<file path="src/rtl/video_timing_ctrl_if.sv">
// -----------------------------------------------------------------------------
// video_timing_ctrl_if
// Bundles the raster timing outputs and the game-side display-update handshake
// of video_timing_ctrl.
//
//   master : the timing controller. It drives hcount/vcount, draw_en,
//            hsync/vsync, line_start/frame_start, upd_gnt and upd_overrun.
//            It receives upd_req and upd_done.
//   slave  : the consumers, meaning the TMDS path, the pixel source and the
//            game core. They drive upd_req and upd_done and observe the rest.
// -----------------------------------------------------------------------------
interface video_timing_ctrl_if;
    logic [9:0] hcount;
    logic [9:0] vcount;
    logic       draw_en;
    logic       hsync;
    logic       vsync;
    logic       line_start;
    logic       frame_start;
    logic       upd_req;
    logic       upd_done;
    logic       upd_gnt;
    logic       upd_overrun;

    modport master (
        output hcount, vcount, draw_en, hsync, vsync, line_start, frame_start,
        output upd_gnt, upd_overrun,
        input  upd_req, upd_done
    );

    modport slave (
        input  hcount, vcount, draw_en, hsync, vsync, line_start, frame_start,
        input  upd_gnt, upd_overrun,
        output upd_req, upd_done
    );
endinterface

</file>
<file path="src/rtl/video_timing_ctrl.sv">
// -----------------------------------------------------------------------------
// video_timing_ctrl
// This block generates raster timing: the pixel and line counters, the sync
// strobes, the active-video enable and the line and frame pulses. It also
// arbitrates game-side updates of the shared display state. A grant is given
// only during vertical blanking, so a frame is never torn.
//
// Ports
//   pixclk : pixel clock. All logic runs on its rising edge.
//   rst    : synchronous, active-high reset.
//   vif    : video_timing_ctrl_if.master
//            outputs: hcount, vcount, draw_en, hsync, vsync, line_start,
//                     frame_start, upd_gnt, upd_overrun (all registered)
//            inputs : upd_req (a level), upd_done (a one-cycle pulse)
//
// Every timing output is decoded from the next counter values and registered
// together with those values. Each output therefore always describes the
// hcount/vcount pair presented in the same cycle.
// H_TOTAL and V_TOTAL must each be <= 1024 to fit the 10-bit counters.
// -----------------------------------------------------------------------------
module video_timing_ctrl #(
    parameter int   H_ACTIVE = 640,
    parameter int   H_FP     = 16,
    parameter int   H_SYNC   = 96,
    parameter int   H_BP     = 48,
    parameter int   V_ACTIVE = 480,
    parameter int   V_FP     = 10,
    parameter int   V_SYNC   = 2,
    parameter int   V_BP     = 33,
    parameter logic SYNC_POL = 1'b0
) (
    input  logic                 pixclk,
    input  logic                 rst,
    video_timing_ctrl_if.master  vif
);

    localparam int H_TOTAL = H_ACTIVE + H_FP + H_SYNC + H_BP;
    localparam int V_TOTAL = V_ACTIVE + V_FP + V_SYNC + V_BP;

    localparam logic [9:0] H_LAST       = 10'(H_TOTAL - 1);
    localparam logic [9:0] V_LAST       = 10'(V_TOTAL - 1);
    localparam logic [9:0] H_ACT        = 10'(H_ACTIVE);
    localparam logic [9:0] V_ACT        = 10'(V_ACTIVE);
    localparam logic [9:0] HS_FIRST     = 10'(H_ACTIVE + H_FP);
    localparam logic [9:0] HS_LAST      = 10'(H_ACTIVE + H_FP + H_SYNC - 1);
    localparam logic [9:0] VS_FIRST     = 10'(V_ACTIVE + V_FP);
    localparam logic [9:0] VS_LAST      = 10'(V_ACTIVE + V_FP + V_SYNC - 1);
    // A request in IDLE can be granted immediately only up to this line.
    // After it, the grant could not last into the next cycle before the
    // frame-start revoke.
    localparam logic [9:0] V_GRANT_LAST = 10'(V_TOTAL - 2);

    typedef enum logic [1:0] {
        ST_IDLE  = 2'd0,
        ST_WAIT  = 2'd1,
        ST_GRANT = 2'd2
    } state_t;

    logic [9:0] hcount_q,      hcount_d;
    logic [9:0] vcount_q,      vcount_d;
    logic       draw_en_q,     draw_en_d;
    logic       hsync_q,       hsync_d;
    logic       vsync_q,       vsync_d;
    logic       line_start_q,  line_start_d;
    logic       frame_start_q, frame_start_d;
    state_t     state_q,       state_d;
    logic       upd_gnt_q,     upd_gnt_d;
    logic       upd_overrun_q, upd_overrun_d;

    logic       vblank;
    logic       window_open;

    // ---------------------------------------------------------------------
    // Counters and the timing decode of the next position
    // ---------------------------------------------------------------------
    always_comb begin
        hcount_d = hcount_q + 10'd1;
        vcount_d = vcount_q;
        if (hcount_q == H_LAST) begin
            hcount_d = '0;
            vcount_d = (vcount_q == V_LAST) ? '0 : vcount_q + 10'd1;
        end

        draw_en_d     = (hcount_d < H_ACT) && (vcount_d < V_ACT);
        hsync_d       = ((hcount_d >= HS_FIRST) && (hcount_d <= HS_LAST)) ? SYNC_POL : ~SYNC_POL;
        vsync_d       = ((vcount_d >= VS_FIRST) && (vcount_d <= VS_LAST)) ? SYNC_POL : ~SYNC_POL;
        line_start_d  = (hcount_d == '0);
        frame_start_d = (hcount_d == '0) && (vcount_d == '0);
    end

    // The currently presented line is in vertical blanking.
    assign vblank      = (vcount_q >= V_ACT);
    // The next cycle presents the first pixel of vertical blanking.
    assign window_open = (hcount_d == '0) && (vcount_d == V_ACT);

    // ---------------------------------------------------------------------
    // Update arbiter: state register
    // ---------------------------------------------------------------------
    always_ff @(posedge pixclk) begin
        if (rst) begin
            state_q <= ST_IDLE;
        end else begin
            state_q <= state_d;
        end
    end

    // ---------------------------------------------------------------------
    // Update arbiter: next-state logic
    // ---------------------------------------------------------------------
    always_comb begin
        state_d = state_q;
        case (state_q)
            ST_IDLE: begin
                // A request that arrives on the last active cycle is granted
                // directly when blanking opens; it does not wait a whole frame.
                if (vif.upd_req) begin
                    if ((vblank && (vcount_q <= V_GRANT_LAST)) || window_open) begin
                        state_d = ST_GRANT;
                    end else begin
                        state_d = ST_WAIT;
                    end
                end
            end
            ST_WAIT: begin
                if (!vif.upd_req) begin
                    state_d = ST_IDLE;
                end else if (window_open) begin
                    state_d = ST_GRANT;
                end
            end
            ST_GRANT: begin
                // upd_done takes priority over the frame-start revoke when
                // both fall on the same edge.
                if (vif.upd_done || frame_start_d) begin
                    state_d = ST_IDLE;
                end
            end
            default: state_d = ST_IDLE;
        endcase
    end

    // ---------------------------------------------------------------------
    // Update arbiter: outputs, registered together with the raster
    // ---------------------------------------------------------------------
    always_comb begin
        upd_gnt_d     = (state_d == ST_GRANT);
        upd_overrun_d = (state_q == ST_GRANT) && !vif.upd_done && frame_start_d;
    end

    // ---------------------------------------------------------------------
    // Raster and output registers
    // ---------------------------------------------------------------------
    always_ff @(posedge pixclk) begin
        if (rst) begin
            hcount_q      <= H_LAST;
            vcount_q      <= V_LAST;
            draw_en_q     <= 1'b0;
            hsync_q       <= ~SYNC_POL;
            vsync_q       <= ~SYNC_POL;
            line_start_q  <= 1'b0;
            frame_start_q <= 1'b0;
            upd_gnt_q     <= 1'b0;
            upd_overrun_q <= 1'b0;
        end else begin
            hcount_q      <= hcount_d;
            vcount_q      <= vcount_d;
            draw_en_q     <= draw_en_d;
            hsync_q       <= hsync_d;
            vsync_q       <= vsync_d;
            line_start_q  <= line_start_d;
            frame_start_q <= frame_start_d;
            upd_gnt_q     <= upd_gnt_d;
            upd_overrun_q <= upd_overrun_d;
        end
    end

    assign vif.hcount      = hcount_q;
    assign vif.vcount      = vcount_q;
    assign vif.draw_en     = draw_en_q;
    assign vif.hsync       = hsync_q;
    assign vif.vsync       = vsync_q;
    assign vif.line_start  = line_start_q;
    assign vif.frame_start = frame_start_q;
    assign vif.upd_gnt     = upd_gnt_q;
    assign vif.upd_overrun = upd_overrun_q;

endmodule
</file>
<file path="src/flat_wrapper.sv">
// flat-port wrapper written by rule: the top's interface ports become plain ports
module video_timing_ctrl_flat 
#(
    parameter int   H_ACTIVE = 640,
    parameter int   H_FP     = 16,
    parameter int   H_SYNC   = 96,
    parameter int   H_BP     = 48,
    parameter int   V_ACTIVE = 480,
    parameter int   V_FP     = 10,
    parameter int   V_SYNC   = 2,
    parameter int   V_BP     = 33,
    parameter logic SYNC_POL = 1'b0
)
  (pixclk, rst, vif_hcount, vif_vcount, vif_draw_en, vif_hsync, vif_vsync, vif_line_start, vif_frame_start, vif_upd_gnt, vif_upd_overrun, vif_upd_req, vif_upd_done);
  video_timing_ctrl_if vif_i ();
  input  logic pixclk;
  input  logic rst;
  output wire logic [$bits(vif_i.hcount)-1:0] vif_hcount;
  output wire logic [$bits(vif_i.vcount)-1:0] vif_vcount;
  output wire logic [$bits(vif_i.draw_en)-1:0] vif_draw_en;
  output wire logic [$bits(vif_i.hsync)-1:0] vif_hsync;
  output wire logic [$bits(vif_i.vsync)-1:0] vif_vsync;
  output wire logic [$bits(vif_i.line_start)-1:0] vif_line_start;
  output wire logic [$bits(vif_i.frame_start)-1:0] vif_frame_start;
  output wire logic [$bits(vif_i.upd_gnt)-1:0] vif_upd_gnt;
  output wire logic [$bits(vif_i.upd_overrun)-1:0] vif_upd_overrun;
  input wire logic [$bits(vif_i.upd_req)-1:0] vif_upd_req;
  input wire logic [$bits(vif_i.upd_done)-1:0] vif_upd_done;
  assign vif_hcount = vif_i.hcount;
  assign vif_vcount = vif_i.vcount;
  assign vif_draw_en = vif_i.draw_en;
  assign vif_hsync = vif_i.hsync;
  assign vif_vsync = vif_i.vsync;
  assign vif_line_start = vif_i.line_start;
  assign vif_frame_start = vif_i.frame_start;
  assign vif_upd_gnt = vif_i.upd_gnt;
  assign vif_upd_overrun = vif_i.upd_overrun;
  assign vif_i.upd_req = vif_upd_req;
  assign vif_i.upd_done = vif_upd_done;
  video_timing_ctrl #(.H_ACTIVE(H_ACTIVE), .H_FP(H_FP), .H_SYNC(H_SYNC), .H_BP(H_BP), .V_ACTIVE(V_ACTIVE), .V_FP(V_FP), .V_SYNC(V_SYNC), .V_BP(V_BP), .SYNC_POL(SYNC_POL)) u_core (.pixclk(pixclk), .rst(rst), .vif(vif_i));
endmodule
</file>
<file path="config.mk">
export PLATFORM = asap7
export DESIGN_NAME = video_timing_ctrl_flat
export DESIGN_NICKNAME = d
export VERILOG_FILES = /design/src/rtl/video_timing_ctrl_if.sv /design/src/rtl/video_timing_ctrl.sv /design/src/flat_wrapper.sv
export SDC_FILE = /design/constraint.sdc
export NUM_CORES = 1
export LEC_CHECK = 0
export BUFFER_PORTS_ARGS = -buffer_cell BUFx2_ASAP7_75t_R
export CAP_MARGIN = 40
export CORE_ASPECT_RATIO = 2
export CORE_UTILIZATION = 50
export CORNER = TC
export CTS_BUF_LIST = BUFx4_ASAP7_75t_R
export DETAILED_ROUTE_END_ITERATION = 8
export GPL_ROUTABILITY_DRIVEN = 0
export GPL_TIMING_DRIVEN = 1
export HOLD_SLACK_MARGIN = 3.0
export PLACE_DENSITY = 0.76
export SLEW_MARGIN = 20
export SYNTH_ARGS = -nofsm -noshare
export SYNTH_HDL_FRONTEND = slang
export SYNTH_SLANG_ARGS = --single-unit
</file>
<file path="constraint.sdc">
# times in ps, capacitances in fF
create_clock -name pixclk -period 330 [get_ports pixclk]
set_clock_uncertainty 5 [all_clocks]
set_input_delay 16.5 -clock pixclk [delete_from_list [all_inputs] [get_ports pixclk]]
set_output_delay 16.5 -clock pixclk [all_outputs]
set_load 2 [all_outputs]
</file>
==> results of run 1 <==
## routing by layer
metal  wire [microns]  vias to the layer above  track usage  share of wire
M1                  -                      801            -              -
M5                 24                        0       0.0298          0.047
M2                148                     1009        0.138           0.29
M4                 31                       29       0.0168          0.060
M6                  0                        0            0              0
M7                  0                        -            0              0
M3                308                       82        0.205           0.60
## final cells by class
type                       instances  area (sq um)  area share
clock inverter                     1        0.0583     0.00186
tap                               70          2.04      0.0652
sequential                        28          8.18       0.261
clock buffer                       3         0.306     0.00979
inverter                          33          1.44      0.0461
timing repair buffer              84          6.81       0.218
multi-input combinational        122          12.5       0.398
## registers in the layout, summed over array words and instances (netlist names)
name and count:
u_core.vif.hcount 10, u_core.vif.vcount 10, u_core.state_q 1, u_core.vif.draw_en 1, u_core.vif.frame_start 1, u_core.vif.hsync 1, u_core.vif.line_start 1, u_core.vif.upd_gnt 1
u_core.vif.upd_overrun 1, u_core.vif.vsync 1
## how the worst min path moves through the flow
| stage | startpoint | endpoint | slack (ps) | cells after the start |
|---|---|---|---|---|
| finish | vif_upd_req | u_core.vif.upd_gnt | 6 | 5 |
| global route | vif_upd_req | u_core.vif.upd_gnt | 6 | 5 |
| CTS | rst | u_core.vif.hcount[0] | 5 | 3 |
| detailed placement | vif_upd_done | u_core.vif.upd_overrun | 40 | 3 |
| global placement | vif_upd_done | u_core.vif.upd_overrun | 40 | 3 |
| floorplan | vif_upd_done | u_core.vif.upd_overrun | 21 | 2 |
## critical path: stages, from the launching register on
cell and delay [ps]:
DFFHQNx1 58, OR5x2 72, OR3x2 42, OA211x2 40, OR4x1 36, OR5x1 42, AO21x1 25, AOI21x1 12
## cells by family (layout without fill, tap and decap cells)
group / Yosys count / in the layout
XOR/XNOR: 8 / 8
flip-flops: 28 / 28
AND/OR/NAND/NOR: 84 / 84
buffers and inverters: 44 / 121
AO/OA/AOI/OAI: 30 / 30
## through the flow
stage | TNS, ps | std cells | utilization
5_1_grt | -61.7 | 341 | 0.697
4_1_cts | -28.3 | 339 | 0.693
3_5_place_dp | -40.1 | 327 | 0.671
6_report | -35.9 | 341 | 0.697
2_1_floorplan | -54.2 | 194 | -
3_3_place_gp | -31.8 | 327 | 0.671
## timing repair
action | in CTS | in global routing
gates resized for setup | 2 | 0
hold endpoints to repair | 12 | 1
setup buffers | 2 | 1
pin swaps | 5 | 4
hold buffers | 6 | 1
setup endpoints to repair | 3 | 4
## power by group
group / internal, mW / total [mW] / switching, mW / leakage [nW]
Sequential: 0.117 / 0.126 / 0.00873 / 6.20
Combinational: 0.0910 / 0.170 / 0.0793 / 25.5
Clock: 0.0175 / 0.0480 / 0.0306 / 0.409
Total: 0.226 / 0.344 / 0.119 / 32.1
## cell usage after synthesis (all sizes together)
library cell / count
OR2: 10
AND5: 3
OAI22: 1
AND2: 3
INV: 33
NAND2: 14
OA211: 2
OR5: 4
NOR3: 1
DFFHQN: 28
OAI21: 5
NOR2: 11
BUF: 11
OA21: 5
AOI21: 4
XNOR2: 8
OR3: 12
AO21: 12
AND3: 9
AND4: 5
OR4: 11
NAND3: 1
OA22: 1
## layout by cell type (no fill, tap or decap)
cell and count:
OA22x2 1, DFFHQNx1 27, NOR3x1 1, BUFx2 37, AND2x2 3, OAI21x1 5, AOI21x1 4, AND5x1 3
OR4x2 2, AO21x1 12, OR5x1 3, INVx1 33, OA211x2 2, OR3x1 11, DFFHQNx2 1, OR2x2 10
AND4x2 2, INVx2 1, NOR2x1 11, BUFx3 47, OR5x2 1, OAI22x1 1, NAND2x1 14, AND3x1 8
OA21x2 5, NAND3x1 1, BUFx4 3, AND4x1 3, OR3x2 1, AND3x2 1, XNOR2x2 8, OR4x1 9
==> flow_summary.toml, run 1 <==
[run_status]
status = "finished, violations left"
violations = "negative setup slack"

[critical_path]
r2r_end = "u_core.vif.upd_gnt"
arrival_ps = 386
r2r-start = "u_core.vif.hcount[1]"
worstSetupEndpointType = "flip-flop"
r2r_slack_ps = -19
worst_setup_path_start_kind = "flip-flop"
cp-startpoint = "u_core.vif.hcount[1]"
worstPathRequired_ps = 367
r2r_cells = 7
cp_max_fo = 7
criticalPathCategory = "flip-flop to flip-flop"
timing.critical_path.to = "u_core.vif.upd_gnt"

[grt]
grt_max_degree = 16
grtUsageTotal = 0.0828
grt_pass1_wl_microns = 818
grt-ovfl-total = 0
grt_pass1_vias = 1913

[floorplanning]
io_pins = 31
die_area_sq_um = 79.2
coreArea_sq_um = 44.9
die_w_microns = 6.81
rows = 35
initial_core_util = 0.516
dieHeight_microns = 11.6

[job]
max_cap_viol_count = 0

[detailed_routing]
vias = 1921
wl_per_cell_microns = 1.50
dr.pass1.iters = 3
drc = 0
viasPerCell = 5.63
wl_microns = 513
antenna_left = 0
drt_first_iter_violations = 32

[clock_network]
cts_root_buf = "BUFx4"
cts_inserted_buffers = 3
htree_levels = 1
path_clk_slew_ps = 31
numClockSinks = 28
cts_max_path_buffers = 2
cts_tree = "built"
clock_latency_ps = 56

[finish]
layout.nets = 276
layout-drive-gt1-share = 0.461
antenna_cells = 0
design_area_sq_um = 31.3
fillers = 268
syn_to_final_growth_pct = 35.1

[pwr]
report.power.total_mw = 0.344
ir_drop_mv = 4.09
p_leak_nw = 32.1
power_density_mw_per_mm2 = 11000

[yosys]
synth_top_area_cell = "DFFHQNx1"
seq_area_frac_synth = 0.353
synth.cell_area_sq_um = 23.2
synth_comb_area_leader = "simple AND/OR/NAND/NOR gates"
yosys-top-cells-area = "DFFHQNx1 35%, INVx1 6.2%, XNOR2x2 5.5%"
synth-compound-area-share = 0.135
synth_top_area_share = 0.353
synth-seq-cells = 28
synth.avg_cell_area_sq_um = 0.119
netlist_instances = 194
synth-xor-area-share = 0.0554
synth-simple-area-share = 0.346
yosys_warnings = 1
synth_fa_ha_area_frac = 0
synthDistinctLibCells = 30
synth_nets = 198

[placement]
post-place-ws_ps = -19.7
portBuffers = 30
dp_hpwl_microns = 416
placed_cell_area_sq_um = 30.1

[timing]
setup_ws_ps = -18.5
fmax_mhz = 2870
hold_slack_ps = 6.21
post-route-period-util = 1.06
setup_viol = 3
rsz0062_at_grt = "true"
hold_viol = 0
relSlewSlack = 0.804
fin_crit_ps = 349
max_slew.worst_pin.slew_ps = 62.8
slew_viol_final = 0

[hold_path]
holdCritPathClass = "input pin to flip-flop"
Note: power is estimated with default switching activity, not from simulation.
==> run 2: changes to the inputs <==
--- a/config.mk
+++ b/config.mk
@@ -8,14 +8,14 @@
 export BUFFER_PORTS_ARGS = -buffer_cell BUFx2_ASAP7_75t_R
 export CAP_MARGIN = 40
 export CORE_ASPECT_RATIO = 2
-export CORE_UTILIZATION = 50
+export CORE_UTILIZATION = 52
 export CORNER = TC
 export CTS_BUF_LIST = BUFx4_ASAP7_75t_R
 export DETAILED_ROUTE_END_ITERATION = 8
 export GPL_ROUTABILITY_DRIVEN = 0
 export GPL_TIMING_DRIVEN = 1
 export HOLD_SLACK_MARGIN = 3.0
-export PLACE_DENSITY = 0.76
+export PLACE_DENSITY = 0.79
 export SLEW_MARGIN = 20
 export SYNTH_ARGS = -nofsm -noshare
 export SYNTH_HDL_FRONTEND = slang
==> flow_summary.toml, run 2 (synthesis results as in run 1) <==
[critical_path]
arrival_ps = 386
worstSetupEndpointType = "flip-flop"
worst_setup_path_start_kind = "flip-flop"
cp_max_fo = 6
worstPathRequired_ps = 372
r2r_end = "u_core.vif.upd_overrun"
r2r-start = "u_core.vif.hcount[0]"
r2r_slack_ps = -14
criticalPathCategory = "flip-flop to flip-flop"
r2r_cells = 7

[timing]
slew_viol_final = 0
hold_viol = 0
rsz0062_at_grt = "true"
max_slew.worst_pin.slew_ps = 97.6
post-route-period-util = 1.04
fmax_mhz = 2910
setup_ws_ps = -13.9
setup_viol = 2
fin_crit_ps = 344
relSlewSlack = 0.695

[detailed_routing]
wl_per_cell_microns = 1.44
wl_m4_microns = 33
vias = 1891
m2Wirelength_microns = 140
antenna_left = 0
dr.pass1.iters = 2
viasPerCell = 5.70
drt_first_iter_violations = 23
wl_microns = 479
dr_wl_m3_microns = 287
drc = 0

[floorplanning]
io_pins = 31
rows = 34
die_area_sq_um = 76.8
die_w_microns = 6.72
initial_core_util = 0.543
dieHeight_microns = 11.4
coreArea_sq_um = 42.6

[hold_path]
whs_path_depth = 3
hold_path_end = "u_core.vif.hcount[0]"
holdCritStartpoint = "rst"
holdCritPathClass = "input pin to flip-flop"

[finish]
antenna_cells = 0
syn_to_final_growth_pct = 32.5
layout-drive-gt1-share = 0.443
final_cell_mix = "40 x BUFx3, 36 x BUFx2, 33 x INVx1, 28 x DFFHQNx1, 14 x NAND2x1"
layout.nets = 269
layout_commonest_cell = "BUFx3"
final_core_util = 0.720

[clock_network]
cts_inserted_buffers = 3
htree_levels = 1
cts_max_path_buffers = 2
cts_tree = "built"
cts_root_buf = "BUFx4"
path_clk_slew_ps = 29
numClockSinks = 28
clock_latency_ps = 56

[placement]
portBuffers = 30
dp_hpwl_microns = 387

[pwr]
ir_drop_mv = 4.89
p_leak_nw = 31.2
report.power.total_mw = 0.334
power_density_mw_per_mm2 = 10900

[job]
max_cap_viol_count = 0

[run_status]
status = "finished, violations left"
violations = "negative setup slack"

[grt]
grtUsageTotal = 0.0799
grt_max_degree = 16
grt_pass1_vias = 1847
grt-ovfl-total = 0
grt_pass1_wl_microns = 791
## run 2: power breakdown
group | switching, mW | internal (mW) | leakage (nW) | total, mW
Sequential | 0.00860 | 0.117 | 6.15 | 0.126
Clock | 0.0302 | 0.0175 | 0.409 | 0.0477
Combinational | 0.0764 | 0.0844 | 24.6 | 0.161
## run 2: what timing repair did
item                                   4_1_cts  5_1_grt
endpoints found under the hold margin       12        0
setup buffers                                0        2
resized for setup                            0        1
cloned                                       0        0
setup endpoints to repair                    2        4
hold buffers                                 6        0
## run 2: final cells by class
cell class | count | area, sq um
sequential | 28 | 8.16
inverter | 33 | 1.44
fill | 226 | 12.0
timing repair buffer | 77 | 6.27
clock inverter | 1 | 0.0583
tap | 68 | 1.98
clock buffer | 3 | 0.306
multi-input combinational | 122 | 12.5
## run 2: worst max-delay path: stages (launching register included)
cell and delay (ps):
DFFHQNx1 59, OR5x2 71, OR4x1 44, OR2x2 28, OR4x1 44, OAI21x1 17
AND3x2 31, AND4x2 35
## run 2: how the worst max path moves through the flow
| stage | from | end | slack, ps | cells after the start |
|---|---|---|---|---|
| 6_report | u_core.vif.hcount[0] | u_core.vif.upd_overrun | -14 | 7 |
| 5_1_grt | u_core.vif.hcount[1] | u_core.vif.upd_gnt | -19 | 8 |
| 4_1_cts | u_core.vif.hcount[0] | u_core.vif.upd_overrun | -14 | 7 |
| 3_5_place_dp | u_core.vif.hcount[0] | u_core.vif.upd_overrun | -17 | 7 |
| 3_3_place_gp | u_core.vif.hcount[1] | u_core.vif.upd_gnt | -14 | 7 |
| 2_1_floorplan | u_core.vif.hcount[0] | u_core.vif.upd_overrun | -27 | 8 |
## run 2: per-layer routing
layer,share of wire,track usage
M2,0.29,0.138
M3,0.60,0.193
M4,0.069,0.0182
M5,0.035,0.0278
M6,0,0
M7,0,0
## run 2: metrics by stage
step,setup TNS [ps],area [sq um],cells,setup WS (ps),hold WS (ps)
final,-27.6,30.7,332,-13.9,4.57
after global routing,-41.1,30.7,332,-19.2,6.14
after CTS,-27.0,30.5,330,-14.3,4.67
after detailed placement,-31.5,29.7,320,-16.7,39.5
after global placement,-26.9,29.7,320,-13.8,39.4
after floorplan,-54.2,23.2,194,-27.2,21.0
==> run 3: changes to the inputs <==
--- a/config.mk
+++ b/config.mk
@@ -16,6 +16,7 @@
 export GPL_TIMING_DRIVEN = 1
 export HOLD_SLACK_MARGIN = 3.0
 export PLACE_DENSITY = 0.79
+export SKIP_CTS_REPAIR_TIMING = 1
 export SLEW_MARGIN = 20
 export SYNTH_ARGS = -nofsm -noshare
 export SYNTH_HDL_FRONTEND = slang
==> flow_summary.toml, run 3 (synthesis results as in run 1) <==
[finish]
layout.nets = 271
antenna_cells = 0
multiInputGateArea_sq_um = 12.5
syn_to_final_growth_pct = 33.2
final_cell_mix = "42 x BUFx3, 36 x BUFx2, 33 x INVx1, 28 x DFFHQNx1, 14 x NAND2x1"
final_core_util = 0.724
layout-drive-gt1-share = 0.447
fillers = 225
ff_latch_area_sq_um = 8.16
layout_commonest_cell = "BUFx3"

[critical_path]
cp_cell_sequence = "OR5x2, OR4x1, OR2x2, OR4x1, OAI21x1, AND3x2, AND4x2"
cp_slowest_stage_delay_ps = 71
arrival_ps = 386
r2r_cells = 7
r2r_end = "u_core.vif.upd_overrun"
worstSetupEndpointType = "flip-flop"
crit_top_cell = "OR4x1"
r2r_slack_ps = -14
criticalPathCategory = "flip-flop to flip-flop"
r2r-start = "u_core.vif.hcount[0]"
timing.critical_path.to = "u_core.vif.upd_overrun"
worstPathRequired_ps = 372
cp_max_fo = 6
crit_path_top_delay_cell = "OR5x2"
cp-startpoint = "u_core.vif.hcount[0]"
worst_setup_path_start_kind = "flip-flop"

[clock_network]
numClockSinks = 28
htree_levels = 1
cts_max_path_buffers = 2
clock_latency_ps = 55
cts_tree = "built"
cts_inserted_buffers = 3
path_clk_slew_ps = 29
cts_root_buf = "BUFx4"

[grt]
grt_pass1_wl_microns = 767
grtUsageTotal = 0.0774
grt_pass1_vias = 1789
grt-ovfl-total = 0
grt_max_degree = 16

[detailed_routing]
dr.pass1.iters = 2
drt_first_iter_violations = 32
viasPerCell = 5.72
drc = 0
wl_per_cell_microns = 1.46
antenna_left = 0
vias = 1911
wl_microns = 489

[timing]
slew_viol_final = 0
finalSetupTns_ps = -27.4
max_slew.worst_pin.slew_ps = 97.9
post-route-period-util = 1.04
setup_ws_ps = -14.1
hold_slack_ps = 4.91
setup_viol = 2
rsz0062_at_grt = "true"
fmax_mhz = 2910
hold_viol = 0
relSlewSlack = 0.694
fin_crit_ps = 344

[placement]
portBuffers = 30
dp_hpwl_microns = 387

[floorplanning]
coreArea_sq_um = 42.6
dieHeight_microns = 11.4
die_area_sq_um = 76.8
rows = 34
die_w_microns = 6.72
initial_core_util = 0.543
io_pins = 31

[pwr]
power_density_mw_per_mm2 = 10900
report.power.total_mw = 0.337
p_leak_nw = 31.5
ir_drop_mv = 5.24

[run_status]
status = "finished, violations left"
violations = "negative setup slack"

[hold_path]
holdCritPathClass = "input pin to flip-flop"

[job]
max_cap_viol_count = 0
-- run 3: worst max-delay path: cells and delay by family, from the launching register on --
kind	cells	cell delay, ps
AND/OR/NAND/NOR	6	253
flip-flops	1	59
AO/OA/AOI/OAI	1	17
-- run 3: worst min path at each step --
| stage | start | to | slack [ps] | cells after the start |
|---|---|---|---|---|
| after CTS | vif_upd_done | u_core.vif.upd_overrun | -24 | 3 |
| after floorplan | vif_upd_done | u_core.vif.upd_overrun | 21 | 2 |
| after detailed placement | vif_upd_done | u_core.vif.upd_overrun | 40 | 3 |
| after global placement | vif_upd_done | u_core.vif.upd_overrun | 39 | 3 |
| final | rst | u_core.vif.hcount[2] | 5 | 3 |
| after global routing | rst | u_core.vif.hcount[2] | 6 | 3 |
-- run 3: through the flow --
stage	worst slack, ps	instances	instance area, sq um
3_3_place_gp	-13.8	320	29.7
4_1_cts	-14.4	324	30.0
5_1_grt	-19.1	334	30.9
6_report	-14.1	334	30.9
2_1_floorplan	-27.2	194	23.2
3_5_place_dp	-16.7	320	29.7
-- run 3: cell type report --
cell class	count	share of cell area
clock inverters	1	0.00189
repair buffers	79	0.209
well taps	68	0.0643
multi-input cells	122	0.404
clock buffers	3	0.00992
inverters	33	0.0468
flip-flops and latches	28	0.265
-- run 3: metal layers --
metal / part of all wire / wire, microns / track usage
M2: 0.28 / 135 / 0.138
M3: 0.60 / 294 / 0.183
M4: 0.084 / 41 / 0.0176
M5: 0.035 / 17 / 0.0278
M6: 0 / 0 / 0
M7: 0 / 0 / 0
-- run 3: where the power goes --
| part | leakage [nW] | switching [mW] | internal, mW |
|---|---|---|---|
| combinational | 24.9 | 0.0775 | 0.0861 |
| sequential | 6.15 | 0.00832 | 0.117 |
| clock | 0.409 | 0.0303 | 0.0175 |
